<file path="config.mk">
export PLATFORM = asap7
export DESIGN_NAME = mode_select_mux
export DESIGN_NICKNAME = d
export VERILOG_FILES = /design/src/rtl/mode_select_mux.sv
export SDC_FILE = /design/constraint.sdc
export NUM_CORES = 1
export LEC_CHECK = 0
export BUFFER_PORTS_ARGS = -buffer_cell BUFx2_ASAP7_75t_R
export CORE_MARGIN = 1
export CORE_UTILIZATION = 55
export CORNER = TC
export CTS_CLUSTER_SIZE = 40
export DETAILED_ROUTE_END_ITERATION = 7
export GPL_TIMING_DRIVEN = 0
export PLACE_DENSITY_LB_ADDON = 0.3
export SYNTH_ARGS = -nofsm -noshare
export SYNTH_HDL_FRONTEND = slang
export SYNTH_SLANG_ARGS = --single-unit
</file>
<file path="constraint.sdc">
# times in ps, capacitances in fF
create_clock -name sysclk -period 880 [get_ports sysclk]
set_input_delay 88 -clock sysclk [delete_from_list [all_inputs] [get_ports sysclk]]
set_output_delay 88 -clock sysclk [all_outputs]
set_load 1 [all_outputs]
</file>
<file path="src/rtl/mode_select_mux.sv">
// Mode sequencer for the servo/PWM board: steps through NUM_MODES function blocks on button edges
// and routes the active block's pulse channels to the pins, switching only at a frame boundary or after a timeout.
module mode_select_mux #(
    parameter int NUM_MODES    = 4,
    parameter int NUM_CH       = 2,
    parameter int MODE_W       = 2,
    parameter int BLANK_CYCLES = 1000,
    parameter int TIMEOUT      = 2000000
) (
    input  logic                        sysclk,
    input  logic                        reset,
    input  logic                        btn_next,
    input  logic                        btn_prev,
    input  logic [NUM_MODES*NUM_CH-1:0] pulse_in,
    output logic [NUM_CH-1:0]           pulse_out,
    output logic [NUM_MODES-1:0]        leds,
    output logic [MODE_W-1:0]           mode,
    output logic                        busy
);

    localparam int CNT_MAX = (BLANK_CYCLES > TIMEOUT) ? BLANK_CYCLES : TIMEOUT;
    localparam int CNT_W   = $clog2(CNT_MAX + 1);

    typedef enum logic [1:0] {
        ST_RUN      = 2'd0,
        ST_WAIT_LOW = 2'd1,
        ST_BLANK    = 2'd2
    } state_t;

    state_t              state_r, state_nxt_s;
    logic                btn_next_q_r, btn_prev_q_r, armed_r;
    logic                rise_next_s, rise_prev_s, step_s;
    logic [MODE_W-1:0]   mode_r, mode_nxt_s, target_r, target_nxt_s;
    logic [MODE_W-1:0]   next_idx_s, prev_idx_s;
    logic [CNT_W-1:0]    cnt_r, cnt_nxt_s;
    logic [NUM_CH-1:0]   slice_s, pulse_r, pulse_nxt_s;
    logic [NUM_MODES-1:0] leds_r, leds_nxt_s;
    logic                busy_r;

    // armed_r masks the first cycle after reset so a button held through reset never steps
    assign rise_next_s = armed_r & btn_next & ~btn_next_q_r;
    assign rise_prev_s = armed_r & btn_prev & ~btn_prev_q_r;
    assign step_s      = rise_next_s ^ rise_prev_s;

    assign next_idx_s = (mode_r == MODE_W'(NUM_MODES - 1)) ? {MODE_W{1'b0}} : mode_r + MODE_W'(1);
    assign prev_idx_s = (mode_r == {MODE_W{1'b0}}) ? MODE_W'(NUM_MODES - 1) : mode_r - MODE_W'(1);

    // Select the active mode's channel slice (AND-OR mux keeps unused indices harmless)
    always_comb begin
        slice_s = {NUM_CH{1'b0}};
        for (int m = 0; m < NUM_MODES; m++) begin
            slice_s = slice_s | ({NUM_CH{mode_r == MODE_W'(m)}} & pulse_in[m*NUM_CH +: NUM_CH]);
        end
    end

    // Button edge-detect registers
    always_ff @(posedge sysclk or negedge reset) begin
        if (!reset) begin
            btn_next_q_r <= 1'b0;
            btn_prev_q_r <= 1'b0;
            armed_r      <= 1'b0;
        end else begin
            btn_next_q_r <= btn_next;
            btn_prev_q_r <= btn_prev;
            armed_r      <= 1'b1;
        end
    end

    // State register
    always_ff @(posedge sysclk or negedge reset) begin
        if (!reset) begin
            state_r <= ST_RUN;
        end else begin
            state_r <= state_nxt_s;
        end
    end

    // Next-state logic
    always_comb begin
        state_nxt_s = state_r;
        case (state_r)
            ST_RUN: begin
                if (step_s) state_nxt_s = ST_WAIT_LOW;
                else        state_nxt_s = ST_RUN;
            end
            ST_WAIT_LOW: begin
                if ((slice_s == {NUM_CH{1'b0}}) || (cnt_r == CNT_W'(TIMEOUT - 1))) state_nxt_s = ST_BLANK;
                else                                                               state_nxt_s = ST_WAIT_LOW;
            end
            ST_BLANK: begin
                if (cnt_r == CNT_W'(BLANK_CYCLES - 1)) state_nxt_s = ST_RUN;
                else                                   state_nxt_s = ST_BLANK;
            end
            default: state_nxt_s = ST_RUN;
        endcase
    end

    // Output and datapath next values; leaving BLANK loads the new slice so blanking lasts exactly BLANK_CYCLES
    always_comb begin
        mode_nxt_s   = mode_r;
        target_nxt_s = target_r;
        cnt_nxt_s    = cnt_r;
        pulse_nxt_s  = {NUM_CH{1'b0}};
        case (state_r)
            ST_RUN: begin
                pulse_nxt_s = slice_s;
                cnt_nxt_s   = {CNT_W{1'b0}};
                if (rise_next_s && !rise_prev_s)      target_nxt_s = next_idx_s;
                else if (rise_prev_s && !rise_next_s) target_nxt_s = prev_idx_s;
                else                                  target_nxt_s = target_r;
            end
            ST_WAIT_LOW: begin
                if (state_nxt_s == ST_BLANK) begin
                    mode_nxt_s  = target_r;
                    pulse_nxt_s = {NUM_CH{1'b0}};
                    cnt_nxt_s   = {CNT_W{1'b0}};
                end else begin
                    pulse_nxt_s = slice_s;
                    cnt_nxt_s   = cnt_r + CNT_W'(1);
                end
            end
            ST_BLANK: begin
                if (state_nxt_s == ST_RUN) begin
                    pulse_nxt_s = slice_s;
                    cnt_nxt_s   = {CNT_W{1'b0}};
                end else begin
                    pulse_nxt_s = {NUM_CH{1'b0}};
                    cnt_nxt_s   = cnt_r + CNT_W'(1);
                end
            end
            default: begin
                mode_nxt_s = {MODE_W{1'b0}};
                cnt_nxt_s  = {CNT_W{1'b0}};
            end
        endcase
        leds_nxt_s = {NUM_MODES{1'b0}};
        for (int m = 0; m < NUM_MODES; m++) begin
            leds_nxt_s[m] = (mode_nxt_s == MODE_W'(m));
        end
    end

    // Datapath and output registers
    always_ff @(posedge sysclk or negedge reset) begin
        if (!reset) begin
            mode_r   <= {MODE_W{1'b0}};
            target_r <= {MODE_W{1'b0}};
            cnt_r    <= {CNT_W{1'b0}};
            pulse_r  <= {NUM_CH{1'b0}};
            leds_r   <= NUM_MODES'(1);
            busy_r   <= 1'b0;
        end else begin
            mode_r   <= mode_nxt_s;
            target_r <= target_nxt_s;
            cnt_r    <= cnt_nxt_s;
            pulse_r  <= pulse_nxt_s;
            leds_r   <= leds_nxt_s;
            busy_r   <= (state_nxt_s != ST_RUN);
        end
    end

    assign pulse_out = pulse_r;
    assign leds      = leds_r;
    assign mode      = mode_r;
    assign busy      = busy_r;

endmodule

</file>
-- Yosys cells after proc, flatten, opt, wreduce, memory -nomap -nowiden
Index checks and enable logic that the tools add are counted.
- eq/ne operators: 11
- muxes and demuxes: 16
- add/subtract/negate cells: 3
- bitwise operators: 14
- reductions and logical operators: 14
- operators with widths (kind ; number):
    $mux 21 ; 2
    $pmux 21 s2 ; 1
    $add 21x1->21 const B ; 1
    $eq 21x10->1 const B ; 1
    $eq 21x21->1 const B ; 1
    $mux 2 ; 9
    $eq 2x2->1 const B ; 6
    $pmux 2 s3 ; 2
    $logic_not 2->1 ; 5
    $and 2x2->2 ; 4
    $eq 2x1->1 const B ; 3
    $or 2x2->2 ; 3
    $and 1x1->1 ; 4
    $pmux 2 s2 ; 1
    $reduce_bool 2->1 ; 2
    $add 2x1->2 const B ; 1
    $logic_and 1x1->1 ; 2
    $logic_not 1->1 ; 2
    $not 1->1 ; 2
    $reduce_and 2->1 ; 1
    $reduce_or 2->1 ; 1
    $sub 2x1->2 const B ; 1
    $logic_or 1x1->1 ; 1
    $mux 1 ; 1
    $xor 1x1->1 ; 1
- bits in registers: 37
- output and inout port bits: 9
- logic and storage cells: 68
- input port bits: 12

-- Longest topological paths before layout
Gate-level depths: netlist of run 1.
- depth after elaboration: 13
- gate-level depth with buffers: 7
- depth with buffers taken out: 6

-- Worst setup path after synthesis of run 1
Ideal clock, no wire load.
- kind: reg2reg
- from: register cnt_r[1]
- to: register leds_r[2], in the netlist leds[2]
- path buffers: 1
- required time: 871.5 ps
- period minus slack after synthesis: 350.2 ps
- stages on the path, launching flop included: 8
- setup time: 8.5 ps
- setup slack: 529.8 ps
- arrival: 341.7 ps
- path through: DFFASRHQNx1 > OR5x1 > OR3x1 > OR4x1 > AO31x2 > AO32x1 > BUFx6f > OA211x2
- longest elaborated chain between the ends: 8
- elaborated cells on any way between the ends: 10
- classes of those cells: 4 x eq/ne; 5 x mux; 1 x reduce/logical
- RTL lines (what ; line ; source):
    start, declared ; 35 ; logic [CNT_W-1:0] cnt_r, cnt_nxt_s;
    start signal, assigned ; 147 ; cnt_r <= {CNT_W{1'b0}};
    start signal, assigned ; 154 ; cnt_r <= cnt_nxt_s;
    $eq 21x21->1 ; 87 ; if ((slice_s == {NUM_CH{1'b0}}) || (cnt_r == CNT_W'(TIMEOUT - 1))) state_nxt_s = ST_BLANK;
    $logic_or 1x1->1 ; 87 ;
    $mux 2 ; 87 ;
    $pmux 2 s3 * ; 81 ; case (state_r)
    $eq 2x2->1 * ; 113 ; if (state_nxt_s == ST_BLANK) begin
    $mux 2 * ; 113 ;
    $pmux 2 s2 * ; 104 ; case (state_r)
    named net mode_nxt_s[1] ; 33 ; logic [MODE_W-1:0] mode_r, mode_nxt_s, target_r, target_nxt_s;
    $eq 2x2->1 * ; 138 ; leds_nxt_s[m] = (mode_nxt_s == MODE_W'(m));
    named net leds_nxt_s[2] ; 37 ; logic [NUM_MODES-1:0] leds_r, leds_nxt_s;
    end signal, assigned ; 156 ; leds_r <= leds_nxt_s;
    end, declared ; 37 ;
The timed path passes the listed nets; every way through them passes the cells marked *.
A chain may end at the register's enable or synchronous reset.

-- Worst setup path in the final report of run 1
- from: register cnt_r[3]
- to: register cnt_r[19]
- longest elaborated chain between the ends: 7
- elaborated cells on any way between the ends: 12
- classes of those cells: 1 x add/sub; 3 x eq/ne; 6 x mux; 2 x reduce/logical
- RTL lines (what ; line):
    $eq 21x21->1 ; 87
    $logic_or 1x1->1 ; 87
    $mux 2 ; 87
    $pmux 2 s3 ; 81
    $eq 2x2->1 / $logic_not 2->1 (equally long branches) ; 113, 123
    $mux 21, on equally long branches ; 113, 123
    $pmux 21 s2 * ; 104
    named net cnt_nxt_s[19] ; 35
Marks and branches as above.

==> results of run 1 <==
## Yosys cell counts (all sizes together), types with 3 or more instances
library cell / instances
DFFASRHQN: 37
NAND2: 22
INV: 18
AND3: 16
AND2: 14
OR3: 12
OAI21: 7
OR2: 6
AO211: 4
BUF: 4
OA211: 4
AO21: 3
NOR2: 3
OR4: 3
XNOR2: 3
XOR2: 3
## kinds of logic (layout without fill, tap and decap cells)
kind of cell           count (synthesis)  count (layout)
flip-flops                            37              37
buffers and inverters                 22              50
XOR/XNOR                               6               6
AND/OR/NAND/NOR                       83              83
AO/OA/AOI/OAI                         24              24
other                                  1              38
## worst max-delay path, delay by kind of cell, from the launching register on
kind,cells,cell delay [ps]
flip-flops,1,80
AND/OR/NAND/NOR,4,197
buffers and inverters,1,34
AO/OA/AOI/OAI,2,62
## registers in the layout, summed over array words and instances, names as in the netlist
signal and cells:
armed_r 1, btn_next_q_r 1, btn_prev_q_r 1, busy 1, cnt_r 21, leds 4
mode 2, pulse_out 2, state_r 2, target_r 2
## report_power, final
part	total [W]	leakage, nW	switching, W	internal (W)
Sequential	0.0000304	5.73	0.0000000658	0.0000303
Clock	0.0000266	0.725	0.0000154	0.0000111
Combinational	0.00000453	16.9	0.00000302	0.00000150
Total	0.0000615	23.4	0.0000185	0.0000430
## final timing paths
check / start / endpoint / cells past startpoint
min in group asynchronous: reset / mode[0] / 1
max in group asynchronous: reset / leds[0] / 1
setup reg to reg: cnt_r[3] / cnt_r[19] / 7
hold reg to reg: cnt_r[6] / cnt_r[6] / 2
setup / recovery: cnt_r[3] / cnt_r[19] / 7
hold / removal: btn_next / btn_next_q_r / 1
## per-layer routing
| metal | vias up | global-route usage |
|---|---|---|
| M1 | 674 | - |
| M2 | 938 | 0.157 |
| M3 | 72 | 0.122 |
| M4 | 17 | 0.0271 |
| M5 | 0 | 0.0207 |
| M6 | 0 | 0 |
| M7 | - | 0 |
## stage by stage
step                utilization   power, W
floorplan                     -  0.0000340
global placement          0.674  0.0000359
detailed placement        0.674  0.0000360
CTS                       0.689  0.0000621
global route              0.689  0.0000641
finish                    0.689  0.0000615
## final cells by class
class                      count  area share
clock buffer                   7      0.0189
timing repair buffer          20      0.0450
clock inverter                 1     0.00225
inverter                      18      0.0243
multi-input combinational    113       0.367
tie                           38      0.0513
buffer                         4      0.0135
tap                           50      0.0450
sequential                    37       0.433
## cell usage in the layout (no fill, tap or decap)
| cell type | synthesis | layout |
|---|---|---|
| AO31x2 | 1 | 1 |
| AND5x1 | 2 | 2 |
| NAND2x1 | 22 | 22 |
| DFFASRHQNx1 | 37 | 37 |
| OR4x1 | 3 | 3 |
| AO211x2 | 4 | 4 |
| XOR2x2 | 3 | 3 |
| OR2x2 | 6 | 6 |
| AND3x1 | 16 | 16 |
| OR3x1 | 12 | 12 |
| NAND3x1 | 1 | 1 |
| XNOR2x2 | 3 | 3 |
| OA21x2 | 1 | 1 |
| AND4x1 | 1 | 1 |
| BUFx2 | 2 | 28 |
| NOR3x1 | 1 | 1 |
| OA22x2 | 1 | 1 |
| OR5x1 | 2 | 2 |
| TIEHIx1 | 1 | 38 |
| OA211x2 | 4 | 4 |
| AO32x1 | 2 | 2 |
| OAI21x1 | 7 | 7 |
| NOR2x1 | 3 | 3 |
| AO22x1 | 1 | 1 |
| BUFx6f | 2 | 2 |
| AO21x1 | 3 | 3 |
| INVx1 | 18 | 18 |
| AND2x2 | 14 | 14 |
| BUFx8 | 0 | 1 |
| INVx3 | 0 | 1 |
==> impl_metrics.yaml, run 1 <==
run_status:
  status: "finished clean"
synth:
  async_flop_share: 1.00
  ys_types: 28
  syn_area_per_cell_um2: 0.157
  synth_top_area_frac: 0.516
  synth_area_leaders: "DFFASRHQNx1 (52%), NAND2x1 (7.1%), AND3x1 (5.2%)"
  synth-compound-area-share: 0.122
  synthAdderAreaFrac: 0
  synth-xor-area-share: 0.0354
  ys_seq_area_frac: 0.516
  ys.warnings.count: 1
  synth_comb_area_leader: "simple AND/OR/NAND/NOR gates"
  synth_area_um2: 27.2
  synthSimpleGateAreaFrac: 0.279
  yosysTopAreaCell: "DFFASRHQNx1"
  ys.flop_type: "DFFASRHQNx1"
  synth_seq_cells: 37
  syn_inst: 173
global_routing:
  grt_max_degree: 38
  grt-ovfl-total: 0
  grt_usage: 0.0663
  grt_pass1_vias: 1512
  grt_pass1_wl_um: 674
layout:
  num_antenna_cells: 0
  ff_latch_area_um2: 14.0
  final_layout_size_suffix_gt1_frac: 0.290
  fin_cells: 288
  area_growth_pct: 19.2
  final_nets: 249
  fin_area_um2: 32.4
  nFillCells: 252
  multi_input_area_um2: 11.9
clocking:
  cts_tree: "built"
  holdBufCountCts: 0
  cts_made_buffers: 5
  insertion_delay_ps: 52
  root_buffer: "BUFx2"
  clock-sinks: 37
  cts_resized: 0
  h-tree-depth: 2
  clk_pin_slew_ps: 32
  cts_buffer_depth: 2
  postCtsSetupBuffers: 0
timing:
  rsz0062_at_grt: "false"
  timing.fmax_mhz: 2640
  fin_crit_sh: 0.430
  setup_viol: 0
  slew_viol_final: 0
  fin_setup_tns_ps: 0
  holdWs_ps: 33.4
  max_slew_margin: 0.498
  fin_crit_ps: 379
  fin_skew_ps: 4.83
  hold_viol: 0
  tightest_slew_ps: 161
  layout_setup_ws_ps: 501
worst_setup_path:
  worstPathArrival_ps: 426
  startpoint_type: "register"
  cpMaxStageDelayCell: "DFFASRHQNx1"
  critPathMaxFanout: 10
  critPathMaxStageDelay_ps: 80
  r2r_slack_ps: 501
  worstPathRequired_ps: 928
  end_kind: "register"
  setup.worst_path.class: "reg -> reg"
  path_cells: "OR5x1 -> OR3x1 -> OR4x1 -> NAND2x1 -> OAI21x1 -> BUFx2 -> OA211x2"
placement:
  place_ws_ps: 506
  dpl-instance-area_um2: 31.7
  dp_hpwl_um: 309
  dp.cells: 280
  gp_congestion: 0.492
  port_buffers: 20
route:
  wl_per_cell_um: 1.38
  first_iter_violations: 49
  viasPerCell: 5.91
  wl_m4_um: 35
  first_pass_iters: 4
  vias: 1701
  drt-total-wl_um: 396
  drc: 0
  antenna_left: 0
  wirelength_m2_um: 156
  top_layer: "M5"
  dr_wl_m3_um: 192
floorplanning:
  fp-row-count: 25
  die_h_um: 9.03
  start_util: 0.578
  io_pins: 21
  coreArea_um2: 47.0
  die_area_um2: 81.5
  die_width_um: 9.03
run:
  drv_cap: 0
power_and_ir_drop:
  irDropWorstVdd_mv: 0.564
  p_per_area_mw_per_mm2: 1900
  p_leak_nw: 23.4
min_path:
  hold_class: "in -> reg"
Note: power is estimated with default switching activity, not from simulation.
==> run 2, diff against run 1 <==
- CORE_UTILIZATION: 55 -> 53
- clock period: 880 -> 305 ps (I/O delays scaled with it)
==> run 2 against run 1 <==
Against the previous run:
- the run now ends with negative hold slack, negative setup slack unresolved
- clock skew down 0.18 ps
- worst hold slack worse by 34 ps
- wire length up 13%
- power rose to 2.8 times the previous value
- die area up 2.9%
- first-iteration DRC count up 2.0%
- cell area up 7.7%
- global-route usage up 0.27 points
- sequential power rose to 2.9 times the previous value
- sequential share of layout area down 3.1 points
- largest power group unchanged
==> impl_metrics.yaml, run 2 (same netlist as run 1, synthesis figures left out) <==
run_status:
  status: "complete, but fails checks"
  violations: "negative hold slack, negative setup slack"
timing:
  fin_crit_ps: 324
  hold_viol: 1
  rsz0062_at_grt: "true"
  layout_setup_ws_ps: -19.4
  max_slew_margin: 0.497
  timing.fmax_mhz: 3080
  slew_viol_final: 0
  holdWs_ps: -0.593
  fin_setup_tns_ps: -177
  fin_skew_ps: 4.64
  fin_crit_sh: 1.06
  tightest_slew_ps: 161
  setup_viol: 19
layout:
  num_antenna_cells: 0
  final_layout_size_suffix_gt1_frac: 0.374
  fin_area_um2: 34.9
  largest_register: "cnt_r"
  area_growth_pct: 28.4
  layout_common_cells: "TIEHIx1 (38), DFFASRHQNx1 (37), BUFx2 (32), NAND2x1 (22), BUFx3 (22)"
  layout_commonest_cell: "TIEHIx1"
  largest_reg_flops: 21
  final_nets: 276
  fin_cells: 317
worst_setup_path:
  worstPathRequired_ps: 351
  r2r_end: "cnt_r[19]"
  critPathMaxFanout: 6
  r2r-start: "cnt_r[3]"
  critPathMaxStageDelay_ps: 67
  reg2reg_depth: 7
  path_depth: 7
  cpMaxStageDelayCell: "DFFASRHQNx1"
  setup.worst_path.class: "reg -> reg"
  critPathTopFamily: "simple AND/OR/NAND/NOR gates"
  startpoint_type: "register"
  crit_buf_inv: 1
  crit_start: "cnt_r[3]"
  worstPathArrival_ps: 371
  crit_end: "cnt_r[19]"
  end_kind: "register"
  path_cells: "OR5x1 -> OR3x1 -> OR4x1 -> NAND2x1 -> OAI21x1 -> BUFx6f -> OA211x2"
  r2r_slack_ps: -19
power_and_ir_drop:
  total_power_w: 0.000172
  p_per_area_mw_per_mm2: 4930
  irDropWorstVdd_mv: 1.30
  p_leak_nw: 29.0
global_routing:
  grt_usage: 0.0690
  grt_pass1_wl_um: 754
  grt_pass1_vias: 1745
  grt_max_degree: 38
  grt-ovfl-total: 0
clocking:
  cts_made_buffers: 5
  cts_buffer_depth: 2
  h-tree-depth: 2
  root_buffer: "BUFx2"
  clk_pin_slew_ps: 32
  clock-sinks: 37
  cts_tree: "built"
  insertion_delay_ps: 52
floorplanning:
  io_pins: 21
  die_width_um: 9.16
  die_h_um: 9.16
  coreArea_um2: 50.0
  die_area_um2: 83.9
  start_util: 0.543
  fp-row-count: 26
route:
  vias: 1839
  drt-total-wl_um: 449
  first_pass_iters: 3
  drc: 0
  wl_per_cell_um: 1.42
  first_iter_violations: 50
  antenna_left: 0
  viasPerCell: 5.80
run:
  drv_cap: 0
placement:
  port_buffers: 20
  dpl-instance-area_um2: 31.8
  dp_hpwl_um: 308
  place_ws_ps: -59.1
  gp_congestion: 0.514
  dp.cells: 282
min_path:
  hold_class: "in -> async"
## run 2: report_power, final
part / internal [W] / leakage, nW / switching [W]
sequential: 0.0000875 / 5.73 / 0.000000196
clock: 0.0000263 / 0.546 / 0.0000436
combinational: 0.00000544 / 22.7 / 0.00000904
total: 0.000119 / 29.0 / 0.0000528
## run 2: worst min-delay path by stage
stage / from / endpoint / depth (start not counted)
3_3_place_gp: btn_next / btn_next_q_r / 1
3_5_place_dp: btn_next / btn_next_q_r / 1
6_report: reset / leds[2] / 1
5_1_grt: reset / pulse_out[0] / 1
4_1_cts: reset / pulse_out[0] / 1
2_1_floorplan: reset / leds[0] / 0
## run 2: final cells by class
type / count / area [µm²]
multi-input cells: 113 / 11.9
tie cells: 38 / 1.66
plain buffers: 2 / 0.292
inverters: 18 / 0.802
fillers: 282 / 15.1
well taps: 52 / 1.52
clock buffers: 8 / 0.583
repair buffers: 49 / 4.11
flip-flops and latches: 37 / 14.0
## run 2: layer usage
metal / wire, µm / global-route usage / share of wire / vias to the layer above
M7: 0 / 0 / 0 / -
M6: 0 / 0 / 0 / 0
M5: 16 / 0.0225 / 0.036 / 0
M4: 34 / 0.0196 / 0.076 / 24
M3: 241 / 0.144 / 0.54 / 80
M2: 157 / 0.149 / 0.35 / 1007
M1: - / - / - / 728
## run 2: metrics by stage
step / hold slack [ps] / utilization
4_1_cts: 4.12 / 0.687
2_1_floorplan: 3.83 / -
6_report: -0.593 / 0.697
3_5_place_dp: 37.4 / 0.635
3_3_place_gp: 37.3 / 0.635
5_1_grt: 2.38 / 0.697
## run 2: what timing repair did
item / in CTS / in global routing
setup buffers: 19 / 6
pin swaps: 9 / 8
hold buffers: 4 / 0
resized for setup: 5 / 0
hold endpoints to repair: 2 / 0
endpoints found under the setup margin: 30 / 27
==> run 3, diff against run 2 <==
- CORE_UTILIZATION: 53 -> 40
==> run 3 against run 2 <==
Against the previous run:
- the run ends with negative setup slack unresolved
- critical endpoint is now leds[2]
- worst hold slack better by 3.6 ps
- sequential share of layout area barely moved
- non-clock buffer count decreased by 2
- clock skew rose by 0.45 ps
- combinational power hardly changed
- die area up 25%
- largest cell class unchanged
- critical path depth fell by 1
- first-iteration DRC count is 12% lower
- highest routed layer unchanged
- register-to-register slack worse by 4 ps
==> impl_metrics.yaml, run 3 (same netlist as run 1, synthesis figures left out) <==
run_status:
  status: "complete, but fails checks"
  violations: "negative setup slack"
clocking:
  root_buffer: "BUFx2"
  cts_made_buffers: 5
  insertion_delay_ps: 51
  clock-sinks: 37
  cts_buffer_depth: 2
  cts_tree: "built"
  h-tree-depth: 2
  clk_pin_slew_ps: 32
worst_setup_path:
  critPathMaxFanout: 4
  worstPathArrival_ps: 375
  startpoint_type: "register"
  crit_buf_inv: 0
  path_cells: "OR5x1 -> OR3x1 -> OR4x1 -> AO31x2 -> AO32x1 -> OA211x2"
  critPathTopFamily: "simple AND/OR/NAND/NOR gates"
  cpMaxStageDelayCell: "DFFASRHQNx1"
  critPathMaxStageDelay_ps: 67
  worstPathRequired_ps: 352
  setup.worst_path.class: "reg -> reg"
  end_kind: "register"
layout:
  largest_register: "cnt_r"
  area_growth_pct: 28.6
  final_core_util: 0.525
  largest_reg_flops: 21
  fin_cells: 322
  final_layout_size_suffix_gt1_frac: 0.370
  num_antenna_cells: 0
  nFillCells: 373
  layout_commonest_cell: "TIEHIx1"
  final_nets: 274
  layout_common_cells: "TIEHIx1 (38), DFFASRHQNx1 (37), BUFx2 (30), BUFx3 (22), NAND2x1 (21)"
floorplanning:
  die_h_um: 10.2
  fp-row-count: 30
  io_pins: 21
  start_util: 0.409
  coreArea_um2: 66.5
  die_width_um: 10.2
  die_area_um2: 105
timing:
  fin_skew_ps: 5.09
  fin_crit_sh: 1.08
  tightest_slew_ps: 158
  setup_viol: 25
  slew_viol_final: 0
  hold_viol: 0
  rsz0062_at_grt: "true"
  fin_setup_tns_ps: -203
  layout_setup_ws_ps: -23.4
  max_slew_margin: 0.507
  fin_crit_ps: 328
  timing.fmax_mhz: 3040
placement:
  gp_congestion: 0.524
  dp_hpwl_um: 303
  port_buffers: 20
  dp.cells: 290
route:
  first_iter_violations: 44
  dr_wl_m3_um: 212
  wl_per_cell_um: 1.34
  wl_m4_um: 22
  vias: 1844
  drt-total-wl_um: 432
  viasPerCell: 5.73
  first_pass_iters: 3
  wirelength_m2_um: 177
  antenna_left: 0
  drc: 0
power_and_ir_drop:
  p_leak_nw: 28.4
  irDropWorstVdd_mv: 1.43
  p_per_area_mw_per_mm2: 5050
global_routing:
  grt-ovfl-total: 0
  grt_pass1_wl_um: 730
  grt_pass1_vias: 1738
  grt_max_degree: 38
  grt_usage: 0.0549
run:
  drv_cap: 0
min_path:
  hold_class: "in -> async"
[run 3: cell count changes in the layout (fill, tap and decap cells not counted)]
cell     change
BUFx2        -2
BUFx6f       -2
BUFx8        +1
NAND2x1      -1
NAND2x2      +1
[run 3: final timing paths]
path                            cells past startpoint     start  slack (ps)      endpoint
max in group asynchronous                           1     reset         230       leds[0]
worst min-delay path                                1     reset           3      cnt_r[4]
worst min register to register                      2  cnt_r[9]          73      cnt_r[9]
worst max-delay path                                6  cnt_r[1]         -23       leds[2]
worst max register to register                      6  cnt_r[1]         -23       leds[2]
min in group sysclk                                 3  btn_next          11  btn_next_q_r
[run 3: worst reg2reg max path, stage by stage (launching register included)]
cell and delay [ps]:
DFFASRHQNx1 67, OR5x1 58, OR3x1 37, OR4x1 50, AO31x2 30, AO32x1 40, OA211x2 41
[run 3: through the flow]
step	setup slack [ps]	total power, W	hold slack (ps)	instance area [µm²]
2_1_floorplan	-40.4	0.0000982	3.83	28.8
3_3_place_gp	-61.2	0.000104	37.4	32.0
3_5_place_dp	-59.7	0.000104	37.6	32.0
4_1_cts	-24.2	0.000178	4.97	34.0
5_1_grt	-26.2	0.000183	6.41	34.9
6_report	-23.4	0.000176	2.98	34.9
[run 3: area by class of cell]
cell class | count | area, µm² | share of cell area
Tie cell | 38 | 1.66 | 0.0476
Timing Repair Buffer | 47 | 3.82 | 0.109
Tap cell | 60 | 1.75 | 0.0501
Multi-Input combinational cell | 113 | 12.0 | 0.342
Inverter | 18 | 0.802 | 0.0230
Buffer | 2 | 0.292 | 0.00835
Sequential cell | 37 | 14.0 | 0.402
Clock buffer | 7 | 0.612 | 0.0175
[run 3: report_power, final]
part           internal, W  switching [W]
combinational   0.00000528     0.00000898
clock            0.0000309      0.0000435
sequential       0.0000875    0.000000191
total             0.000124      0.0000527
[run 3: metal layers]
metal  global-route usage  vias to the layer above  share of wire
M4                 0.0156                       19          0.051
M2                  0.125                     1039           0.41
M3                  0.104                       63           0.49
M7                      0                        -              0
M1                      -                      723              -
M6                      0                        0              0
M5                 0.0254                        0          0.046
[run 3: what timing repair did]
item                                    in CTS  in global routing
hold buffers                                 4                  0
setup buffers                               13                  9
endpoints found under the setup margin      30                 27
endpoints found under the hold margin        2                  0
pin swaps                                    9                  8
resized for setup                            5                  1
cloned                                       0                  1
